$ cat config.mk
export PLATFORM = ihp-sg13g2
export DESIGN_NAME = rng_feeder
export DESIGN_NICKNAME = d
export VERILOG_FILES = /design/src/rtl/rng_feeder.sv
export SDC_FILE = /design/constraint.sdc
export NUM_CORES = 1
export LEC_CHECK = 0
export BUFFER_PORTS_ARGS = -buffer_cell sg13g2_buf_2
export CAP_MARGIN = 40
export CORE_MARGIN = 20
export CORE_UTILIZATION = 45
export DETAILED_ROUTE_END_ITERATION = 16
export GPL_ROUTABILITY_DRIVEN = 0
export PLACE_DENSITY = 0.8
export SLEW_MARGIN = 25
export SYNTH_ARGS = -nofsm -noshare
export SYNTH_HDL_FRONTEND = slang
export SYNTH_SLANG_ARGS = --single-unit
$ cat constraint.sdc
create_clock -name clk -period 1.3 [get_ports clk]
set_input_delay 0.39 -clock clk [delete_from_list [all_inputs] [get_ports clk]]
set_output_delay 0.39 -clock clk [all_outputs]
set_load 0.02 [all_outputs]
$ cat src/rtl/rng_feeder.sv
// rng_feeder: packs 64-bit SHAKE256 squeeze words into 128-bit entries and queues them for the Gaussian sampler.
// Optional RNG_FEEDER_STATS_EN adds word_cnt, a wrapping count of successful pops.
module rng_feeder #(
  parameter int DEPTH = 2
) (
  input  logic         clk,
  input  logic         rst_n,
  input  logic         flush,
  input  logic         src_valid,
  input  logic [63:0]  src_data,
  output logic         src_ready,
  input  logic         extract,
  output logic         rng_valid,
  output logic [127:0] rng,
  output logic         err_underflow
`ifdef RNG_FEEDER_STATS_EN
  ,
  output logic [31:0]  word_cnt
`endif
);
  localparam int AW = $clog2(DEPTH);
  typedef enum logic {LOW, HIGH} state_t;
  state_t        r_state, w_state_nxt;
  logic          r_en;
  logic [63:0]   r_low;
  logic [127:0]  r_mem [DEPTH];
  logic [AW-1:0] r_wr, r_rd;
  logic [AW:0]   r_cnt;
  logic          w_full, w_xfer, w_push, w_pop;
  assign w_full        = r_cnt == (AW+1)'(DEPTH);
  // r_en keeps src_ready low until the first edge after reset release
  assign src_ready     = r_en & ~flush & (r_state == LOW | ~w_full);
  assign w_xfer        = src_valid & src_ready;
  assign w_push        = w_xfer & (r_state == HIGH);
  assign w_pop         = extract & rng_valid & ~flush;
  assign rng_valid     = r_cnt != '0;
  assign rng           = rng_valid ? r_mem[r_rd] : '0;
  always_comb begin
    w_state_nxt = flush ? LOW : w_xfer ? (r_state == LOW ? HIGH : LOW) : r_state;
  end
  always_ff @(posedge clk or negedge rst_n) begin
    if (!rst_n) r_state <= LOW;
    else        r_state <= w_state_nxt;
  end
  always_ff @(posedge clk or negedge rst_n) begin
    if (!rst_n) begin
      r_en          <= 1'b0;
      r_low         <= '0;
      r_wr          <= '0;
      r_rd          <= '0;
      r_cnt         <= '0;
      err_underflow <= 1'b0;
    end else begin
      r_en <= 1'b1;
      if (flush) begin
        r_low         <= '0;
        r_wr          <= '0;
        r_rd          <= '0;
        r_cnt         <= '0;
        err_underflow <= 1'b0;
      end else begin
        if (w_xfer && r_state == LOW) r_low <= src_data;
        if (w_push) r_wr <= r_wr + 1'b1;
        if (w_pop) r_rd <= r_rd + 1'b1;
        r_cnt <= r_cnt + (AW+1)'(w_push) - (AW+1)'(w_pop);
        if (extract && !rng_valid) err_underflow <= 1'b1;
      end
    end
  end
  always_ff @(posedge clk) begin
    if (w_push) r_mem[r_wr] <= {src_data, r_low};
  end
`ifdef RNG_FEEDER_STATS_EN
  always_ff @(posedge clk or negedge rst_n) begin
    if (!rst_n)     word_cnt <= '0;
    else if (flush) word_cnt <= '0;
    else if (w_pop) word_cnt <= word_cnt + 32'd1;
  end
`endif
endmodule

## Word-level counts from Yosys, hierarchy flattened

Memories as Yosys holds them, arrays and structs flattened.
Cells that the tools add are included.

- Input port bits: 69
- Bits in writable memories: 256
- Flip-flop bits (word level): 71
- Output and inout bits: 131
- Memories: 1

- $add $sub $neg: 4
- Bitwise gates (word level): 10
- Equality and inequality tests: 1
- Muxes and demuxes: 15
- Reduce and logical (&&, ||, !) cells: 9

Memories:

| memory | words | bits a word | read ports | clocked after Yosys merged registers in | wr ports | RTL line | RTL |
|---|---|---|---|---|---|---|---|
| r_mem | 2 | 128 | 1 | 0 | 1 | 26 | `logic [127:0] r_mem [DEPTH];` |

Operator list:

| kind | count |
|---|---|
| 128-bit two-way mux | 1 |
| 64-bit two-way mux | 2 |
| 2-bit nonzero test | 6 |
| 1-bit two-way mux | 11 |
| 1-bit AND | 6 |
| 1-bit inverter | 3 |
| 1-bit adder, second input constant | 2 |
| 2-bit by 1-bit adder with 2-bit output | 1 |
| 2-bit == test, second input constant | 1 |
| 1-bit logical AND | 2 |
| 2-bit two-way mux | 1 |
| 2-bit by 1-bit subtractor with 2-bit output | 1 |
| 1-bit zero test | 1 |
| 1-bit bitwise OR | 1 |

## Longest topological paths before layout

Gate-level depths: netlist of run 1.

- Depth after elaboration: 9
- Gate-level depth with buffers: 8

## Worst setup path after synthesis of run 1

OpenSTA, ideal clock, no wires.

- Kind: input to output
- From: in flush
- To: out src_ready
- Setup slack: -0.101 ns
- Data required time: 0.910 ns
- Cell stages on the path: 6
- Data arrival time: 1.011 ns
- Buffers on the path: 3
- Cells stage by stage: buf_8 inv_4 buf_1 buf_1 nand2_1 a21oi_1

- Cells in the longest elaborated chain, start to end: 3

Ends and longest elaborated chain:

| what | RTL line | RTL |
|---|---|---|
| from (decl) | 8 | `input logic flush,` |
| 1-bit inverter | 32 | `assign src_ready = r_en & ~flush & (r_state == LOW \| ~w_full);` |
| 1-bit AND (2 in series) | 32 |  |
| to (decl) | 11 | `output logic src_ready,` |

No other way between the ends.

## Final worst setup path of run 1

- From: reg r_rd
- To: out rng[91]

- Cells in the longest elaborated chain, start to end: 2

Ends and longest elaborated chain:

| what | RTL line | RTL |
|---|---|---|
| from (decl) | 27 | `logic [AW-1:0] r_wr, r_rd;` |
| from (signal assigned) | 64 | `if (w_pop) r_rd <= r_rd + 1'b1;` |
| memory read 2 x 128 bit | - |  |
| 128-bit two-way mux | 37 | `assign rng = rng_valid ? r_mem[r_rd] : '0;` |
| to (decl) | 14 | `output logic [127:0] rng,` |

No other way between the ends.

==> reports/metrics.yaml, run 1 <==
outcome: "finished with violations"
violations: "setup timing"
dieArea_mm2: 0.0815
worst_pin_slew_ns: 0.299
drtIter0Drc: 494
start_kind: "register"
placed_cells: 1859
swShare_pct: 15.8
hold_class: "primary input to register"
path_clk_slew_ns: 0.03
core_area_mm2: 0.0593
synthCells: 1292
ys_seq_area_share_pct: 59.1
power_mw: 25.5
critical_path_class: "register to primary output"
ir_drop_v: 0.0206
cp_data_arrival_time_ns: 1.20
cts-root-buf: "buf_8"
setup_viol: 142
grt_pass1_wl_mm: 84.4
synth_area_mm2: 0.0271
final_cells: 1962
grt.total_usage_pct: 8.74
final_common_cell: "dfrbpq_1"
hold_violations: 0
slew_headroom_pct: 88.1
power_leakage_nw: 1690
grt_max_degree: 9
io_pins: 200
vias: 11000
clock_path_buffers: 3
place_hpwl_mm: 40.0
layout-drive-gt1-share_pct: 29.5
ctsHoldBuffers: 0
setup_slack_ns: -0.289
cts_htree_levels: 3
rsz0062_at_grt: "true"
critPathMostFrequentCell: "buf_16"
drc_errors: 0
drv_fanout: 0
num_rows: 64
final_cell_mix: "324 x dfrbpq_1, 257 x tiehi, 256 x mux2_1"
finalCriticalPeriod_ns: 1.59
path_cells: "buf_16, buf_16, buf_8, buf_16, nand2b_1, a21oi_2, buf_8"
metal4RoutedLength_mm: 1.27
wl_metal2_mm: 34.2
drt.antenna.violating_nets: 0
synth_seq_cells: 327
crit_required_ns: 0.91
clock_latency_ns: 0.32
first_pass_iters: 4
pwr-share-clk_pct: 34.5
final.fill_count: 2511
die_height_um: 285
fmax_mhz: 629
synth.distinct_cells: 22
cp-end-kind: "primary output"
overflow: 0
avgSynthCellArea_um2: 21.0
metal3WireLength_mm: 22.1
cap_viol_max_count: 0
start_util_pct: 45.7
utilization_pct: 66.0
grt_pass1_vias: 11700
combPwrFrac_pct: 6.1
slowest_delay_ns: 0.21
cp_slowest_cell: "dfrbpq_2"
area_delta_synth_final_pct: 44.4
hold_ws_ns: 0.255
antenna_found_initial: 0
io_buffers: 199
die_w_um: 285
crit_fanout: 8
power_switching_mw: 4.04
drt-total-wl_mm: 57.6
fin_nets: 2025
antenna_cells: 0
numCtsBuffers: 50
clock_sinks: 327
wl_per_cell_um: 29.4
power_density_mw_per_mm2: 652
via_per_inst: 5.62
power_frac_seq_pct: 59.4
slew_violations: 0
p_int_mw: 21.5
synth_warnings: 1
tap_cells: 0
post-route-period-util_pct: 122
clock_skew_ns: 0.0103
cts_tree: "done"
==> cell usage after synthesis <==
cell | number | area [um2]
buf_4 | 2 | 29.0
tiehi | 1 | 7.26
dfrbpq_1 | 327 | 16000
nand2b_1 | 129 | 1170
nor3_2 | 2 | 32.7
nor4_1 | 2 | 21.8
nand2_1 | 258 | 1870
buf_16 | 10 | 454
a22oi_1 | 1 | 10.8
a21oi_1 | 133 | 1210
mux2_1 | 256 | 4640
inv_1 | 4 | 21.8
buf_8 | 16 | 377
nor2_1 | 6 | 43.5
inv_4 | 1 | 10.9
o21ai_1 | 66 | 599
nor3_1 | 4 | 36.3
buf_1 | 65 | 472
nor2b_1 | 3 | 27.2
buf_2 | 4 | 36.3
nand4_1 | 1 | 10.9
xnor2_1 | 1 | 14.5
==> cell type report <==
cell class | count | area [um2] | share of cell area [%]
Sequential cell | 327 | 16000 | 40.9
Multi-Input combinational cell | 862 | 10300 | 26.4
Timing Repair Buffer | 453 | 8490 | 21.7
Clock buffer | 57 | 2390 | 6.10
Tie cell | 257 | 1870 | 4.76
Inverter | 5 | 52.6 | 0.134
Clock inverter | 1 | 5.44 | 0.0139
==> path summary, 6_finish.rpt <==
kind,endpoint,slack (ns),startpoint,depth (start not counted)
setup / recovery,rng[91],-0.29,r_rd,7
hold / removal,r_low[7],0.25,src_data[7],3
setup reg to reg,r_mem[0][33],-0.02,r_cnt[1],10
hold reg to reg,r_low[55],0.31,r_low[55],2
max in group asynchronous,r_low[10],0.39,rst_n,4
min in group asynchronous,r_low[21],0.35,rst_n,1
==> per-stage QoR <==
step,setup WS (ns),setup TNS [ns],instance area [um2]
6_report,-0.289,-25.94,39200
5_1_grt,-0.390,-45.90,39200
4_1_cts,-0.268,-27.41,37300
3_5_place_dp,-0.214,-43.29,32300
3_3_place_gp,-0.203,-41.02,32200
2_1_floorplan,-0.0497,-5.07,29000
==> cells by family (layout without fill, tap and decap cells) <==
family / count (synthesis) / after routing / share of synthesized area [%]
AO/OA/AOI/OAI: 200 / 200 / 6.70
flip-flops: 327 / 327 / 59.1
multiplexers: 256 / 256 / 17.1
AND/OR/NAND/NOR: 405 / 405 / 11.9
XOR/XNOR: 1 / 1 / 0.0535
buffers and inverters: 102 / 516 / 5.17
other: 1 / 257 / 0.0268
==> state kept, by name, summed over array words and instances (netlist names) <==
| register | flops |
|---|---|
| r_mem | 256 |
| r_wr | 1 |
| r_cnt | 2 |
| r_low | 64 |
| r_rd | 1 |
| r_state | 1 |
| err_underflow | 1 |
| r_en | 1 |
==> layer usage <==
layer / track usage [%] / share of wire, %
Metal4: 0.0372 / 2.2
Metal5: 0 / 0
Metal2: 23.6 / 59
Metal3: 12.5 / 38
==> critical path: cells and delay by family, from the launching register on <==
family	cells	cell delay, ns
AOI/OAI and AO/OA	1	0.11
buffers and inverters	5	0.44
DFF	1	0.21
and+or+nand+nor	1	0.12
==> timing repair <==
action                     in CTS  in global routing
pin swaps                      83                 49
gates resized for setup       270                154
setup endpoints to repair     130                330
setup buffers                  14                 34
==> power groups by stage <==
stage	clock, mW	combinational [mW]	sequential (mW)
global route	9.22	1.70	15.2
global placement	0	1.23	15.2
finish	8.80	1.56	15.2
floorplan	0	0.880	15.1
CTS	8.84	1.43	15.2
detailed placement	0	1.27	15.3
No activity file was read; power rests on OpenSTA's default activity.
==> run 2, diff against run 1 <==
SETUP_SLACK_MARGIN = 0.4   (was default)
==> run 2 against run 1 <==
Net effect:
- critical path depth fell by 1
- critical path type unchanged
- the flow still finishes with violations (setup timing)
- first-iteration DRC count rose by 22%
- hold slack got worse by 0.0054 ns
- final cell count rose by 0.25%
- utilization rose by 2.9 points
- die area did not move
- critical endpoint is now rng[12]
- clock power barely moved
- cell area rose by 4.4%
==> reports/metrics.yaml, run 2 (synthesis results as in run 1) <==
reg_top3: "r_mem (256), r_low (64), r_cnt (2)"  # unchanged
critPathMostFrequentCell: "buf_16"  # unchanged
outcome: "finished with violations"  # unchanged
cap_viol_max_count: 0  # unchanged
slowest_delay_ns: 0.22  # was 0.21 ns
cts_tree: "done"  # unchanged
regMostFlops: "r_mem"  # unchanged
num_rows: 64  # unchanged
grt_pass1_vias: 11600  # was 11700
cp_data_arrival_time_ns: 1.14  # was 1.20 ns
place_hpwl_mm: 39.5  # was 40.0 mm
wl_per_cell_um: 30.3  # was 29.4 um
setup_viol: 130  # was 142
numCtsBuffers: 50  # unchanged
area_delta_synth_final_pct: 50.8  # was 44.4%
via_per_inst: 5.65  # was 5.62
drt.antenna.violating_nets: 0  # unchanged
die_w_um: 285  # unchanged
start_kind: "register"  # unchanged
clock_skew_ns: 0.00684  # was 0.0103 ns
final_cell_mix: "322 x dfrbpq_1, 257 x tiehi, 256 x mux2_1"  # was 324 x dfrbpq_1, 257 x tiehi, 256 x mux2_1
tap_cells: 0  # unchanged
highest_layer: "Metal4"  # unchanged
fmax_mhz: 653  # was 629 MHz
cts_htree_levels: 3  # unchanged
hold_class: "primary input to register"  # unchanged
metal4RoutedLength_mm: 1.44  # was 1.27 mm
metal3WireLength_mm: 23.2  # was 22.1 mm
die_height_um: 285  # unchanged
rsz0062_at_grt: "true"  # unchanged
clock_sinks: 327  # unchanged
grt.total_usage_pct: 8.84  # was 8.74%
path_clk_slew_ns: 0.03  # about the same
crit_required_ns: 0.91  # about the same
power_density_mw_per_mm2: 628  # was 652 mW/mm2
crit_fanout: 8  # unchanged
hold_violations: 0  # unchanged
setup_tns_ns: -21.83  # was -25.94 ns
slew_headroom_pct: 89.8  # was 88.1%
final_cells: 1967  # was 1962
wl_metal2_mm: 35.0  # was 34.2 mm
antenna_found_initial: 0  # unchanged
ir_drop_v: 0.0308  # was 0.0206 V
slew_violations: 0  # unchanged
power_mw: 25.7  # was 25.5 mW
pre_cts_ws_ns: -0.188  # was -0.214 ns
antenna_cells: 0  # unchanged
vias: 11100  # was 11000
post-route-period-util_pct: 118  # was 122%
cts-root-buf: "buf_8"  # unchanged
core_area_mm2: 0.0593  # unchanged
clock_path_buffers: 3  # unchanged
fin_nets: 2030  # was 2025
io_buffers: 199  # unchanged
grt_max_degree: 9  # unchanged
violations: "setup timing"  # unchanged
path_cells: "buf_16, buf_16, buf_16, nand2b_1, a21oi_2, buf_8"  # was buf_16, buf_16, buf_8, buf_16, nand2b_1, a21oi_2, buf_8
drc_errors: 0  # unchanged
worst_pin_slew_ns: 0.256  # was 0.299 ns
cp-end-kind: "primary output"  # unchanged
first_pass_iters: 4  # unchanged
power_leakage_nw: 1660  # was 1690 nW
overflow: 0  # unchanged
start_util_pct: 45.7  # unchanged
critical_path_class: "register to primary output"  # unchanged
grt_pass1_wl_mm: 84.6  # was 84.4 mm
io_pins: 200  # unchanged
clock_latency_ns: 0.32  # about the same
placed_cells: 1853  # was 1859
setup_slack_ns: -0.231  # was -0.289 ns
drv_fanout: 0  # unchanged
layout-drive-gt1-share_pct: 33.5  # was 29.5%
final_common_cell: "dfrbpq_1"  # unchanged
cp_slowest_cell: "dfrbpq_2"  # unchanged
dieArea_mm2: 0.0815  # unchanged
drtIter0Drc: 603  # was 494
finalCriticalPeriod_ns: 1.53  # was 1.59 ns
largest_reg_flops: 256  # unchanged
drt-total-wl_mm: 59.6  # was 57.6 mm
## run 2: layer usage
layer	GRT usage (%)	up-vias
Metal5	0	-
Metal4	0.117	0
Metal3	12.9	236
Metal2	23.5	5153
Metal1	-	5734
## run 2: cell type report
type,instances,area (um2)
inverter,5,52.6
clock inverter,1,5.44
fill,2270,18400
tie,257,1870
sequential,327,16000
clock buffer,57,2390
timing repair buffer,458,9950
multi-input combinational,862,10600
## run 2: stage by stage
step           util, %  area (um2)  hold slack, ns
2_1_floorplan        -       31300           0.288
3_3_place_gp      55.8       33100           0.302
3_5_place_dp      55.8       33100           0.305
4_1_cts           64.9       38500           0.214
5_1_grt           68.9       40900           0.209
6_report          68.9       40900           0.249
## run 2: path summary, 6_finish.rpt
path                              start           end  slack (ns)  cells past startpoint
setup reg to reg               r_cnt[1]  r_mem[1][50]        0.03                     10
hold / removal             src_data[52]     r_low[52]        0.25                      3
max in group asynchronous         rst_n     r_low[30]        0.53                      3
hold reg to reg                r_low[8]      r_low[8]        0.31                      2
setup / recovery                   r_rd       rng[12]       -0.23                      6
min in group asynchronous         rst_n          r_en        0.38                      1
## run 2: critical path, delay by kind of cell (launching register included)
kind / cells / cell delay, ns
AO/OA/AOI/OAI: 1 / 0.12
buffers and inverters: 4 / 0.39
flip-flops: 1 / 0.22
AND/OR/NAND/NOR: 1 / 0.11
## run 2: report_power, final
| group | internal, mW | total (mW) | switching [mW] |
|---|---|---|---|
| Combinational | 0.912 | 1.67 | 0.762 |
| Sequential | 14.8 | 15.2 | 0.353 |
| Clock | 5.84 | 8.82 | 2.98 |
| Total | 21.6 | 25.7 | 4.09 |
## run 2: repair_timing
item                                    in CTS  in global routing
resized for setup                          246                171
setup buffers                               20                 36
pin swaps                                   41                 43
hold buffers                                 0                  0
endpoints found under the setup margin     455                455
